## config.mk

```make
export PLATFORM = asap7
export DESIGN_NAME = square_gen_param
export DESIGN_NICKNAME = d
export VERILOG_FILES = /design/src/rtl/square_gen_param.sv
export SDC_FILE = /design/constraint.sdc
export NUM_CORES = 1
export LEC_CHECK = 0
export ABC_AREA = 1
export ABC_CLOCK_PERIOD_IN_PS = 580
export BUFFER_PORTS_ARGS = -buffer_cell BUFx4_ASAP7_75t_R
export CAP_MARGIN = 15
export CORE_MARGIN = 3
export CORE_UTILIZATION = 60
export CORNER = TC
export DETAILED_ROUTE_END_ITERATION = 16
export PLACE_DENSITY = 0.81
export RECOVER_POWER = 50
export SETUP_SLACK_MARGIN = 50.0
export SYNTH_ARGS = -nofsm -noshare
export SYNTH_HDL_FRONTEND = slang
export SYNTH_SLANG_ARGS = --single-unit
```

## constraint.sdc

```tcl
# times in ps, capacitances in fF
create_clock -name sysclk -period 580 [get_ports sysclk]
set_input_delay 58 -clock sysclk [delete_from_list [all_inputs] [get_ports sysclk]]
set_output_delay 58 -clock sysclk [all_outputs]
set_load 2 [all_outputs]
```

## src/rtl/square_gen_param.sv

```systemverilog
// square_gen_param: programmable square-wave generator.
//
// Runs a period counter over Per_a cycles and drives Pulse high while the
// counter is below Hi_a. New Period/High_Time values captured by Load are
// held as a pending pair. They are copied into the active pair only at a
// period boundary, so a running period always completes unchanged.
//
// Optional feature, macro SQUARE_BURST_EN: adds an ARMED state. Trigger then
// starts a burst of Burst_Count periods (0 = continuous). Burst_Done pulses
// for one cycle when the burst has finished.
//
// Ports:
//   sysclk       in   clock, all logic on the rising edge
//   Reset_n      in   synchronous active-low reset
//   Enable       in   run request
//   Period       in   CNT_W  period in cycles, captured on Load
//   High_Time    in   CNT_W  high cycles per period, captured on Load
//   Load         in   capture strobe for Period/High_Time
//   Trigger      in   burst start strobe (burst build only)
//   Burst_Count  in   BURST_W periods per burst, 0 = continuous
//   Pulse        out  registered square wave
//   Period_Start out  strobe in the first cycle of every period
//   Burst_Done   out  strobe after the last period of a burst
module square_gen_param #(
  parameter int CNT_W   = 16,
  parameter int BURST_W = 8
) (
  input  logic               sysclk,
  input  logic               Reset_n,
  input  logic               Enable,
  input  logic [CNT_W-1:0]   Period,
  input  logic [CNT_W-1:0]   High_Time,
  input  logic               Load,
  input  logic               Trigger,
  input  logic [BURST_W-1:0] Burst_Count,
  output logic               Pulse,
  output logic               Period_Start,
  output logic               Burst_Done
);

`ifdef SQUARE_BURST_EN
  typedef enum logic [1:0] {IDLE, RUN, ARMED} state_t;
`else
  typedef enum logic {IDLE, RUN} state_t;
`endif

  state_t           st_q, st_d;
  logic [CNT_W-1:0] cnt_q, cnt_d;
  logic [CNT_W-1:0] per_q, per_d, hi_q, hi_d;     // active pair
  logic [CNT_W-1:0] pper_q, pper_d, phi_q, phi_d; // pending pair
  logic             pend_q, pend_d;
  logic             pulse_q, pulse_d, ps_q, ps_d;
  logic             wrap;
  logic [CNT_W-1:0] new_per, new_hi;
  logic             new_vld;

`ifdef SQUARE_BURST_EN
  logic [BURST_W-1:0] rem_q, rem_d;  // periods left in burst, 0 = continuous
  logic               done_q, done_d;
`else
  logic unused_burst;
  assign unused_burst = ^{Trigger, Burst_Count};
`endif

  // Periods of 0 or 1 collapse to a single cycle, so every cycle wraps.
  assign wrap = (per_q <= CNT_W'(1)) || (cnt_q >= per_q - CNT_W'(1));

  // Values to install at a boundary: a Load in this very cycle wins over an
  // older pending pair.
  assign new_per = Load ? Period    : pper_q;
  assign new_hi  = Load ? High_Time : phi_q;
  assign new_vld = Load | pend_q;

  always_comb begin
    st_d   = st_q;
    cnt_d  = cnt_q;
    per_d  = per_q;
    hi_d   = hi_q;
    pper_d = pper_q;
    phi_d  = phi_q;
    pend_d = pend_q;
`ifdef SQUARE_BURST_EN
    rem_d  = rem_q;
    done_d = 1'b0;
`endif
    case (st_q)
      RUN: begin
        if (!Enable) begin
          st_d  = IDLE;
          cnt_d = '0;
          if (Load) begin
            pper_d = Period;
            phi_d  = High_Time;
            pend_d = 1'b1;
          end
        end else if (wrap) begin
          cnt_d = '0;
          if (new_vld) begin
            per_d  = new_per;
            hi_d   = new_hi;
            pend_d = 1'b0;
          end
`ifdef SQUARE_BURST_EN
          if (rem_q == BURST_W'(1)) begin
            st_d   = ARMED;
            done_d = 1'b1;
          end
          if (rem_q != '0) rem_d = rem_q - BURST_W'(1);
`endif
        end else begin
          cnt_d = cnt_q + CNT_W'(1);
          if (Load) begin
            pper_d = Period;
            phi_d  = High_Time;
            pend_d = 1'b1;
          end
        end
      end
      default: begin
        // Not generating: no period to protect, install new values at once.
        cnt_d = '0;
        if (new_vld) begin
          per_d  = new_per;
          hi_d   = new_hi;
          pend_d = 1'b0;
        end
`ifdef SQUARE_BURST_EN
        if (st_q == IDLE) begin
          if (Enable) st_d = ARMED;
        end else if (!Enable) begin
          st_d = IDLE;
        end else if (Trigger) begin
          st_d  = RUN;
          rem_d = Burst_Count;
        end
`else
        if (Enable) st_d = RUN;
`endif
      end
    endcase
    // Outputs are derived from next-state values so they are registered
    // yet still appear one cycle after the input sample.
    pulse_d = (st_d == RUN) && (cnt_d < hi_d);
    ps_d    = (st_d == RUN) && (cnt_d == '0);
  end

  always_ff @(posedge sysclk) begin
    if (!Reset_n) begin
      st_q    <= IDLE;
      cnt_q   <= '0;
      per_q   <= '0;
      hi_q    <= '0;
      pper_q  <= '0;
      phi_q   <= '0;
      pend_q  <= 1'b0;
      pulse_q <= 1'b0;
      ps_q    <= 1'b0;
`ifdef SQUARE_BURST_EN
      rem_q   <= '0;
      done_q  <= 1'b0;
`endif
    end else begin
      st_q    <= st_d;
      cnt_q   <= cnt_d;
      per_q   <= per_d;
      hi_q    <= hi_d;
      pper_q  <= pper_d;
      phi_q   <= phi_d;
      pend_q  <= pend_d;
      pulse_q <= pulse_d;
      ps_q    <= ps_d;
`ifdef SQUARE_BURST_EN
      rem_q   <= rem_d;
      done_q  <= done_d;
`endif
    end
  end

  assign Pulse        = pulse_q;
  assign Period_Start = ps_q;
`ifdef SQUARE_BURST_EN
  assign Burst_Done   = done_q;
`else
  assign Burst_Done   = 1'b0;
`endif

endmodule

```

* Word level (Yosys, flattened, before mapping)
Index checks and enable logic that the tools add are counted. W data, S select, Z words.
Operators by class: $lt $le $gt $ge 3, multiplexer cells 23, add/subtract/negate cells 2, reductions and logical operators 6, eq/ne operators 3, bitwise gates (word level) 1
Operator list (number):
- $mux W16 | 17
- $add A16 B1 Y16 const B | 1
- $ge A16 B16 Y1 | 1
- $le A16 B1 Y1 const B | 1
- $logic_not A16 Y1 | 1
- $lt A16 B16 Y1 | 1
- $sub A16 B1 Y16 const B | 1
- $mux W1 | 6
- $ne A2 B2 Y1 const B | 2
- $reduce_and A2 Y1 | 2
- $logic_and A1 B1 Y1 | 2
- $ne A2 B1 Y1 const B | 1
- $logic_or A1 B1 Y1 | 1
- $or A1 B1 Y1 | 1
Storage, ports and cells: bits of input ports 45, output and inout port bits 3, bits in registers 84, logic and storage cells 47

* Depth between registers and ports, before layout
Gate-level depths: netlist of the first run.
depth in word-level cells 8, mapped depth 23, depth with buffers taken out 22

* Worst setup path before layout of the first run
Ideal clock, no wire load.
path kind flip-flop to flip-flop, start point register per_q[1], end point register pulse_q (netlist: Pulse), required time 559.3 ps, path buffers 0, cell stages (with the launch flop) 22, arrival time 527.4 ps, setup slack 31.9 ps, cells stage by stage DFFHQNx1 -> NAND2x2 -> NOR2x2 -> NAND2x2 -> NOR2x2 -> NAND2x2 -> NAND2x1 -> AOI21x1 -> NOR2x2 -> NAND3x1 -> NOR2x2 -> NAND2x2 -> NAND3x2 -> NOR2x2 -> NAND2x1 -> INVx2 -> OAI21x1 -> NAND2x2 -> NOR2x2 -> NAND3x1 -> NOR2x1 -> AOI21x1
On the way: word-level cells in the longest chain between the ends 8, elaborated cells between the ends (all ways) 12, classes of those cells 1 x add/sub; 3 x order compare; 6 x mux; 2 x reduce/logical
RTL lines:
- start: declaration | RTL line 49 | logic [CNT_W-1:0] per_q, per_d, hi_q, hi_d;
- start signal: assignment | RTL line 165 | per_q <= per_d;
- $sub A16 B1 Y16 | RTL line 66 | assign wrap = (per_q <= CNT_W'(1)) || (cnt_q >= per_q - CNT_W'(1));
- $ge A16 B16 Y1 | RTL line 66
- $logic_or A1 B1 Y1 (*) | RTL line 66
- $mux W16 | RTL line 96 | end else if (wrap) begin
- $mux W16 | RTL line 88 | if (!Enable) begin
- $mux W16 | RTL line 86 | case (st_q)
- $lt A16 B16 Y1 (*) | RTL line 143 | pulse_d = (st_d == RUN) && (cnt_d < hi_d);
- $logic_and A1 B1 Y1 (*) | RTL line 143
- end signal: assignment | RTL line 170 | pulse_q <= pulse_d;
- end: declaration | RTL line 52 | logic pulse_q, pulse_d, ps_q, ps_d;
Every way passes the cells marked *; elsewhere a longest branch is shown, timed or not. A chain may end at the register's enable or synchronous reset.

* Worst setup path in the final report of the first run
start point register per_q[1], end point register pper_q[13]
On the way: word-level cells in the longest chain between the ends 5, elaborated cells between the ends (all ways) 6, classes of those cells 1 x add/sub; 2 x order compare; 1 x eq/ne; 2 x reduce/logical
RTL lines:
- $sub A16 B1 Y16 | RTL line 66
- $ge A16 B16 Y1 | RTL line 66
- $logic_or A1 B1 Y1 (*) | RTL line 66
- $ne A2 B2 Y1 (no source line) (*)
- $reduce_and A2 Y1 (no source line) (*)
- end signal: assignment | RTL line 167 | pper_q <= pper_d;
- end: declaration | RTL line 50 | logic [CNT_W-1:0] pper_q, pper_d, phi_q, phi_d;
Marked as above.

==> flow_summary.yaml, run 1 <==
sta:
  setup_violations: 0
  period_share_pct: 95.34
  period_minus_slack_ps: 553.0
  maxSlewHeadroom_pct: 44.10
  hold_violations: 0
  finalWorstSetupSlack_ps: 27.01
  clock_skew_ps: 4.849
  worst_pin_slew_ps: 178.9
  rsz0062_at_grt: "yes"
  whs_ps: 27.32
  fin_setup_tns_ps: 0
  slew_viol_final: 0
  max_freq_mhz: 1808
synth:
  synth.most_common_cell: "AOI21x1"
  synth_top_area_cell: "DFFHQNx1"
  synth_warnings: 1
  synth_ff_type: "DFFHQNx1"
  synth_top_area_share_pct: 27.45
  synth-xor-area-share_pct: 3.235
  syn-instance-count: 753
  synth_commonest_cells: "105 x AOI21x1, 84 x DFFHQNx1, 83 x NOR2x1"
  syn-mean-instance-area_sq_um: 0.1185
  synth_comb_area_leader: "simple AND/OR/NAND/NOR gates"
  syn_area_sq_um: 89.23
  synth_cell_types: 30
  syn_nets: 798
  ys_seq_area_share_pct: 27.45
  synth-simple-area-share_pct: 30.49
  synth_compound_area_share_pct: 30.31
  synthAdderAreaFrac_pct: 0.1471
  synth_seq_cells: 84
  synth_area_leaders: "DFFHQNx1 27%, AOI21x1 14%, NOR2x1 8.1%"
  async_flop_share_pct: 0
floorplanning:
  rows: 44
  ios: 48
  core_area_sq_um: 144.3
  start_util_pct: 61.82
  dieWidth_microns: 18.19
  die_h_microns: 18.19
  fp.dieArea_sq_um: 331.0
clocking:
  htree_levels: 3
  ctsLongestPathBuffers: 2
  cts_root_buffer: "BUFx4"
  cts_tree: "done"
  tritoncts.num_buffers: 9
  cts.sinks: 84
  clk_pin_slew_ps: 28
  clock_latency_ps: 66
worst_setup_path:
  crit_start: "per_q[1]$_SDFFE_PN0P_"
  timing.rr.start: "per_q[1]$_SDFFE_PN0P_"
  critical_path_cell_count: 17
  crit_end: "pper_q[13]$_SDFFE_PN0P_"
  worst_ep_required_time_ps: 632
  path_cells: "NAND2x1 -> NOR2x2 -> NAND2x2 -> NOR2x2 -> NAND2x1 -> NAND2x1 -> AOI21x1 -> NOR2x2 -> BUFx3 -> NAND3x1 -> NAND2x1 -> NOR2x1 -> AOI21x1 -> BUFx6f -> BUFx2 -> AO21x1 -> AOI21x1"
  path_class: "flop to flop"
  critPathSlowestCell: "BUFx2"
  path_max_fanout: 39
  path_buf_inv: 3
  critPathCaptureType: "flop"
  r2r-end: "pper_q[13]$_SDFFE_PN0P_"
  cp.arrival_ps: 605
  critical_path.top_delay_family: "simple AND/OR/NAND/NOR gates"
  rrSetupSlack_ps: 27
  startpoint_type: "flop"
  slowest_delay_ps: 77
  critPathMostFrequentCell: "NAND2x1"
  rr_worst_depth: 17
power_and_ir_drop:
  p_comb_share_pct: 35.7
  seqPwrFrac_pct: 41.9
  p_int_w: 0.0003013
  powerDensity_nw_per_um2: 4706
  total_power_w: 0.0004702
  p_clk_share_pct: 22.4
  leakagePower_nw: 84.11
  power_switching_w: 0.0001688
  swShare_pct: 35.90
  ir_drop_uv: 1326
detailed_routing:
  vias_per_cell: 6.875
  vias: 6229
  wire_per_inst_microns: 1.859
  wl_microns: 1684
  firstDrtPassIters: 4
  drc_errors: 0
  drt_iter0_drc: 127
  antenna_left: 0
placement:
  dp_slack_ps: -1.863
  gp_congestion: 0.5768
  placed_cells: 852
  port_buffers: 37
  dp_hpwl_microns: 1254
global_route:
  overflow: 0
  grt_use_total_pct: 6.278
  grt_pass1_wl_microns: 2732
  grt_pass1_vias: 5883
  grt_start_max_net_pins: 46
finish:
  final.fill_count: 704
  multi_input_area_sq_um: 57.96
  layout.cells.non_filler: 906
  antenna_cells: 0
  syn2layout_area_growth_pct: 11.96
  drive_gt1_share_pct: 25.06
  nets: 858
  regArea_sq_um: 24.51
run:
  cap_violations: 0
worst_hold_path:
  hold_depth: 2
  min_path_type: "input pin to flop"
run_status:
  outcome: "completed"
-- cell usage in the layout, fill, tap and decap left out, drive strengths merged --
cell    count
OA21       23
NAND2      89
XNOR2       1
OR4         1
XOR2       17
NOR3       16
TIELO       1
AND5        1
AOI21     105
DFFHQN     84
BUF       104
AND3       17
NOR2       90
AND4        1
OR2         4
AO21       77
INV        91
OAI21      49
OR3         6
AND2       17
MAJ         1
NAND3      23
-- power by group through the flow --
stage          clock network (W)  logic, W  registers (W)
2_1_floorplan                  0  0.000134       0.000203
3_3_place_gp                   0  0.000147       0.000204
3_5_place_dp                   0  0.000150       0.000204
4_1_cts                 0.000106  0.000164       0.000197
5_1_grt                 0.000112  0.000175       0.000198
6_report                0.000105  0.000168       0.000197
-- worst min path at each step --
stage,startpoint,to,slack [ps]
final,Enable,st_q$_SDFF_PN0_,27
after global routing,Enable,st_q$_SDFF_PN0_,24
after CTS,Enable,st_q$_SDFF_PN0_,25
after detailed placement,phi_q[5]$_SDFFE_PN0P_,phi_q[5]$_SDFFE_PN0P_,53
after global placement,phi_q[5]$_SDFFE_PN0P_,phi_q[5]$_SDFFE_PN0P_,52
after floorplan,phi_q[0]$_SDFFE_PN0P_,phi_q[0]$_SDFFE_PN0P_,51
-- layout make-up --
class	count	area share (%)
Clock buffer	13	1.386
Clock inverter	3	0.2481
Inverter	88	4.043
Multi-Input combinational cell	538	58.01
Sequential cell	84	24.53
Tap cell	88	2.569
Tie cell	1	0.04378
Timing Repair Buffer	91	9.165
-- through the flow --
step                      util [%]  area (sq um)
after floorplan                  -         89.24
after global placement       64.94         93.73
after detailed placement     64.94         93.73
after CTS                    68.59         99.00
after global routing         69.21         99.90
final                        69.21         99.90
-- flip-flops by register name (all words and copies together), names as in the netlist, 16 cells and up --
name / flops
hi_q: 16
pper_q: 16
cnt_q: 16
phi_q: 16
per_q: 16
-- routing by layer --
layer  global-route usage (%)  vias up  routed length (microns)
M7                          0        -                        1
M3                      12.31      276                      825
M5                      2.241        2                       63
M1                          -     2570                        -
M2                      13.58     3332                      609
M6                          0        2                        0
M4                      2.304       47                      183
-- kinds of logic after synthesis --
family,count (synthesis)
AO/OA/AOI/OAI,254
XOR/XNOR,18
adder cells (fa/ha/maj),1
buffers and inverters,130
flip-flops,84
other,1
AND/OR/NAND/NOR,265
-- timing repair --
item,CTS,global route
gates cloned,3,0
gates resized for setup,10,9
endpoints found under the hold margin,0,0
endpoints found under the setup margin,18,18
hold buffers,0,0
pin swaps,20,31
setup buffers,28,7
Power figures use the tool's default switching activity.
==> run 2, diff against run 1 <==
Settings changed: ABC_CLOCK_PERIOD_IN_PS 580 to 460, CORE_UTILIZATION 60 to 55, PLACE_DENSITY 0.81 to 0.78.
Clock period 580 ps to 460 ps, I/O delays scaled along.
==> run 2 against run 1 <==
  * The flow now finishes with violations (setup timing)
  * Sequential power is 26% higher
  * Register-to-register slack worse by 110 ps
  * Clock-buffer cell count did not move
  * Combinational power up 57%
  * Critical endpoint is now Pulse$_SDFF_PN0_
  * Largest power group is now combinational logic
==> flow_summary.yaml, run 2 (same netlist as run 1, synthesis figures left out) <==
placement:
  gp_congestion: 0.5896
  placed_cells: 945
  port_buffers: 37
  place_area_sq_um: 101.9
  dp_hpwl_microns: 1403
global_route:
  grt_pass1_wl_microns: 3168
  grt_use_total_pct: 6.850
  use_m4_pct: 2.033
  overflow: 0
  grt_use_m2_pct: 14.83
  grt-busiest-layer: "M2"
  grtUsagem3_pct: 14.25
  grt_pass1_vias: 6618
  grt_start_max_net_pins: 62
worst_setup_path:
  rr_worst_depth: 21
  rrSetupSlack_ps: -86
  startpoint_type: "flop"
  cp.arrival_ps: 600
  critPathMostFrequentCell: "NAND2x1"
  path_class: "flop to flop"
  path_buf_inv: 3
  timing.rr.start: "per_q[5]$_SDFFE_PN0P_"
  path_max_fanout: 14
  path_cells: "NAND2x1 -> NOR2x1 -> NAND2x2 -> BUFx6f -> NOR3x2 -> NAND2x1 -> AOI21x1 -> NOR2x2 -> INVx2 -> NOR3x1 -> NOR2x1 -> NAND2x1 -> OAI21x1 -> BUFx10 -> NOR3x1 -> OAI21x1 -> NAND2x1 -> NOR2x1 -> NAND2x1 -> NOR2x1 -> AOI21x1"
  critical_path.top_delay_family: "simple AND/OR/NAND/NOR gates"
  worst_ep_required_time_ps: 515
  critPathCaptureType: "flop"
  r2r-end: "Pulse$_SDFF_PN0_"
  slowest_delay_ps: 61
  critPathSlowestCell: "DFFHQNx1"
sta:
  clock_skew_ps: 5.716
  max_freq_mhz: 1832
  setup_violations: 63
  slew_viol_final: 0
  period_minus_slack_ps: 545.7
  finalWorstSetupSlack_ps: -85.72
  worst_pin_slew_ps: 263.6
  maxSlewHeadroom_pct: 17.62
  hold_violations: 0
  rsz0062_at_grt: "yes"
  period_share_pct: 118.6
finish:
  layout.cells.non_filler: 1010
  final_util_pct: 72.41
  most-common-layout-cells: "105 x AOI21x1, 99 x BUFx3, 83 x DFFHQNx1"
  layout_commonest_cell: "AOI21x1"
  final_area_sq_um: 114.1
  antenna_cells: 0
  syn2layout_area_growth_pct: 27.91
  nets: 958
  drive_gt1_share_pct: 34.64
run_status:
  violations: "setup timing"
  outcome: "finished with violations"
worst_hold_path:
  min_from: "Enable"
  hold_depth: 2
  min_to: "st_q$_SDFF_PN0_"
  min_path_type: "input pin to flop"
floorplanning:
  ios: 48
  start_util_pct: 56.61
  core_area_sq_um: 157.6
  die_h_microns: 18.74
  rows: 46
  fp.dieArea_sq_um: 351.1
  dieWidth_microns: 18.74
clocking:
  cts_tree: "done"
  clock_latency_ps: 68
  ctsLongestPathBuffers: 2
  cts.sinks: 84
  htree_levels: 3
  tritoncts.num_buffers: 9
  clk_pin_slew_ps: 30
  cts_root_buffer: "BUFx4"
power_and_ir_drop:
  total_power_w: 0.0006811
  ir_drop_uv: 2482
  leakagePower_nw: 108.6
  powerDensity_nw_per_um2: 5968
detailed_routing:
  vias: 7126
  firstDrtPassIters: 4
  wire_per_inst_microns: 2.075
  vias_per_cell: 7.055
  antenna_left: 0
  drt_iter0_drc: 124
  drc_errors: 0
  wl_microns: 2096
run:
  cap_violations: 0
-- run 2: cell count changes in the layout (fill, tap and decap cells not counted), moves of 2 or more --
cell     before  now
BUFx12f       1   10
BUFx2         6    1
BUFx24        0    2
BUFx3        38   99
BUFx4        47   45
BUFx6f        8   42
NAND2x1      76   69
NAND2x2      13   20
NOR2x1       81   76
NOR2x2        9   15
-- run 2: worst max path at each step --
| stage | startpoint | cells past startpoint | endpoint |
|---|---|---|---|
| after CTS | per_q[4]$_SDFFE_PN0P_ | 21 | Pulse$_SDFF_PN0_ |
| after global routing | per_q[5]$_SDFFE_PN0P_ | 22 | Pulse$_SDFF_PN0_ |
| final | per_q[5]$_SDFFE_PN0P_ | 21 | Pulse$_SDFF_PN0_ |
| after detailed placement | per_q[4]$_SDFFE_PN0P_ | 20 | Pulse$_SDFF_PN0_ |
| after floorplan | per_q[1]$_SDFFE_PN0P_ | 21 | Pulse$_SDFF_PN0_ |
| after global placement | per_q[4]$_SDFFE_PN0P_ | 20 | Pulse$_SDFF_PN0_ |
-- run 2: repair_timing --
| item | in CTS | in global routing |
|---|---|---|
| endpoints found under the setup margin | 80 | 82 |
| setup buffers | 21 | 21 |
| hold buffers | 0 | 0 |
| gates cloned | 6 | 1 |
| pin swaps | 18 | 20 |
| gates resized for setup | 58 | 43 |
-- run 2: cell type report --
cell class / count / area, sq um
Clock buffer: 13 / 2.027
Clock inverter: 3 / 0.2479
Fill cell: 667 / 43.48
Inverter: 88 / 4.024
Multi-Input combinational cell: 539 / 59.12
Sequential cell: 84 / 24.51
Tap cell: 92 / 2.683
Tie cell: 1 / 0.04374
Timing Repair Buffer: 190 / 21.48
-- run 2: layer usage --
metal | part of all wire, % | up-vias | routed length (microns)
M7 | 0 | - | 0
M6 | 0 | 0 | 0
M5 | 3.6 | 0 | 75
M4 | 10 | 60 | 219
M3 | 52 | 454 | 1085
M2 | 34 | 3842 | 716
M1 | - | 2770 | -
-- run 2: metrics by stage --
step                      TNS (ps)  setup WS [ps]  hold WS (ps)
after floorplan              -1589         -86.07         51.07
after global placement      -374.7         -48.53         52.02
after detailed placement    -645.7         -63.12         52.61
after CTS                   -284.4         -57.51         15.36
after global routing         -2848         -100.5         15.25
final                        -1799         -85.72         18.87
-- run 2: power breakdown --
part	total (W)	switching, W	internal (W)
clock	0.000171	0.0000814	0.0000894
sequential	0.000248	0.0000119	0.000236
combinational	0.000263	0.000139	0.000123
total	0.000681	0.000233	0.000448
==> run 3, diff against run 2 <==
Settings changed: TNS_END_PERCENT set to 20.
==> run 3 against run 2 <==
  * The flow still finishes with violations (setup timing)
  * Fmax up 4.8%
  * First-iteration DRC count down 15%
  * Non-clock buffer count down 36
  * Register-to-register slack better by 25 ps
  * Wire length down 17%
  * Hold slack better by 1.8 ps
  * Global-route usage down 0.65 points
  * Die area unchanged
  * Sequential share of layout area up 1.4 points
  * Critical path type unchanged
==> flow_summary.yaml, run 3 (same netlist as run 1, synthesis figures left out) <==
clocking:
  tritoncts.num_buffers: 9
  clk_pin_slew_ps: 27
  ctsLongestPathBuffers: 2
  cts_hold_buffers: 0
  clock_latency_ps: 67
  cts_tree: "done"
  htree_levels: 3
  cts.sinks: 84
  cts_root_buffer: "BUFx4"
detailed_routing:
  antenna_left: 0
  firstDrtPassIters: 2
  wire_per_inst_microns: 1.787
  vias_per_cell: 6.686
  drt_iter0_drc: 106
  vias: 6512
  drc_errors: 0
  wl_microns: 1741
power_and_ir_drop:
  ir_drop_uv: 1658
  total_power_w: 0.0006196
  swShare_pct: 34.97
  leakagePower_nw: 96.25
  powerDensity_nw_per_um2: 5790
  power_switching_w: 0.0002167
  p_comb_share_pct: 36.7
  p_int_w: 0.0004028
  seqPwrFrac_pct: 40.0
  p_clk_share_pct: 23.3
worst_setup_path:
  cp.arrival_ps: 573
  rr_worst_depth: 18
  worst_ep_required_time_ps: 512
  path_cells: "NAND2x2 -> NOR2x2 -> NAND2x2 -> NOR3x1 -> NAND3x1 -> NAND3x1 -> NAND2x1 -> NOR2x1 -> NAND3x1 -> NAND2x1 -> OAI21x1 -> BUFx2 -> OA21x2 -> OAI21x1 -> AND2x2 -> NAND3x1 -> NOR2x1 -> AOI21x1"
  timing.rr.start: "per_q[1]$_SDFFE_PN0P_"
  critPathMostFrequentCell: "NAND3x1"
  path_class: "flop to flop"
  path_max_fanout: 6
  critPathSlowestCell: "DFFHQNx2"
  critical_path.top_delay_family: "simple AND/OR/NAND/NOR gates"
  startpoint_type: "flop"
  r2r-end: "Pulse$_SDFF_PN0_"
  rrSetupSlack_ps: -60
  critPathCaptureType: "flop"
  path_buf_inv: 1
  slowest_delay_ps: 69
run:
  cap_violations: 0
global_route:
  grt_use_total_pct: 6.198
  overflow: 0
  grt_pass1_vias: 6297
  grt_pass1_wl_microns: 2896
  grt_start_max_net_pins: 56
sta:
  hold_violations: 0
  clock_skew_ps: 5.547
  rsz0062_at_grt: "yes"
  slew_viol_final: 0
  worst_pin_slew_ps: 240.0
  setup_violations: 55
  finalWorstSetupSlack_ps: -60.49
  period_share_pct: 113.2
  maxSlewHeadroom_pct: 24.99
  fin_setup_tns_ps: -1071
  period_minus_slack_ps: 520.5
  max_freq_mhz: 1921
finish:
  most-common-layout-cells: "105 x AOI21x1, 97 x BUFx3, 83 x DFFHQNx1"
  syn2layout_area_growth_pct: 19.92
  antenna_cells: 0
  nets: 922
  drive_gt1_share_pct: 30.73
  final.fill_count: 763
  layout_commonest_cell: "AOI21x1"
worst_hold_path:
  min_to: "st_q$_SDFF_PN0_"
  min_path_type: "input pin to flop"
  hold_depth: 2
  min_from: "Enable"
floorplanning:
  ios: 48
  rows: 46
  dieWidth_microns: 18.74
  fp.dieArea_sq_um: 351.1
  start_util_pct: 56.61
  die_h_microns: 18.74
  core_area_sq_um: 157.6
placement:
  dp_slack_ps: -57.08
  gp_congestion: 0.5660
  port_buffers: 37
  dp_hpwl_microns: 1401
run_status:
  outcome: "finished with violations"
  violations: "setup timing"
[run 3: cell count changes in the layout (fill, tap and decap cells not counted), sizes merged]
cell	change
CKINVDC	+1
INV	-1
BUF	-36
[run 3: worst max path at each step]
| stage | to | slack [ps] | startpoint | cells after the start |
|---|---|---|---|---|
| 2_1_floorplan | Pulse$_SDFF_PN0_ | -87 | per_q[1]$_SDFFE_PN0P_ | 21 |
| 3_3_place_gp | Pulse$_SDFF_PN0_ | -45 | per_q[8]$_SDFFE_PN0P_ | 20 |
| 3_5_place_dp | Pulse$_SDFF_PN0_ | -57 | per_q[8]$_SDFFE_PN0P_ | 20 |
| 4_1_cts | Pulse$_SDFF_PN0_ | -55 | per_q[8]$_SDFFE_PN0P_ | 20 |
| 5_1_grt | Pulse$_SDFF_PN0_ | -81 | per_q[8]$_SDFFE_PN0P_ | 20 |
| 6_report | Pulse$_SDFF_PN0_ | -60 | per_q[1]$_SDFFE_PN0P_ | 18 |
[run 3: layout make-up]
cell class | count | area, sq um | area share, %
Sequential cell | 84 | 24.51 | 22.90
Clock inverter | 3 | 0.4957 | 0.4633
Tap cell | 92 | 2.683 | 2.507
Multi-Input combinational cell | 539 | 58.33 | 54.52
Inverter | 88 | 4.010 | 3.747
Tie cell | 1 | 0.04374 | 0.04088
Clock buffer | 13 | 1.560 | 1.458
Timing Repair Buffer | 154 | 15.37 | 14.36
[run 3: per-layer routing]
metal  routed length [microns]  vias to the layer above  global-route usage (%)
M1                           -                     2699                       -
M2                         645                     3496                   13.47
M3                         866                      280                   12.62
M4                         172                       37                   1.921
M5                          56                        0                   1.922
M6                           0                        0                       0
M7                           0                        -                       0
[run 3: repair_timing]
item / 4_1_cts / 5_1_grt
pin swaps: 37 / 14
endpoints found under the setup margin: 81 / 81
resized for setup: 32 / 4
setup buffers: 5 / 3
cloned: 2 / 1
[run 3: through the flow]
stage	instances	area [sq um]	util, %	hold slack [ps]
2_1_floorplan	753	89.27	-	51.07
4_1_cts	970	106.5	67.58	17.50
3_5_place_dp	947	102.1	64.78	52.81
5_1_grt	974	107.0	67.89	15.69
3_3_place_gp	947	102.1	64.78	52.04
6_report	974	107.0	67.89	20.71
[run 3: power by group through the flow]
stage	clock (W)	combinational (W)	sequential (W)
after floorplan	0	0.000169	0.000256
after global placement	0	0.000214	0.000256
after detailed placement	0	0.000217	0.000256
after CTS	0.000146	0.000226	0.000247
after global routing	0.000153	0.000238	0.000248
final	0.000144	0.000228	0.000248
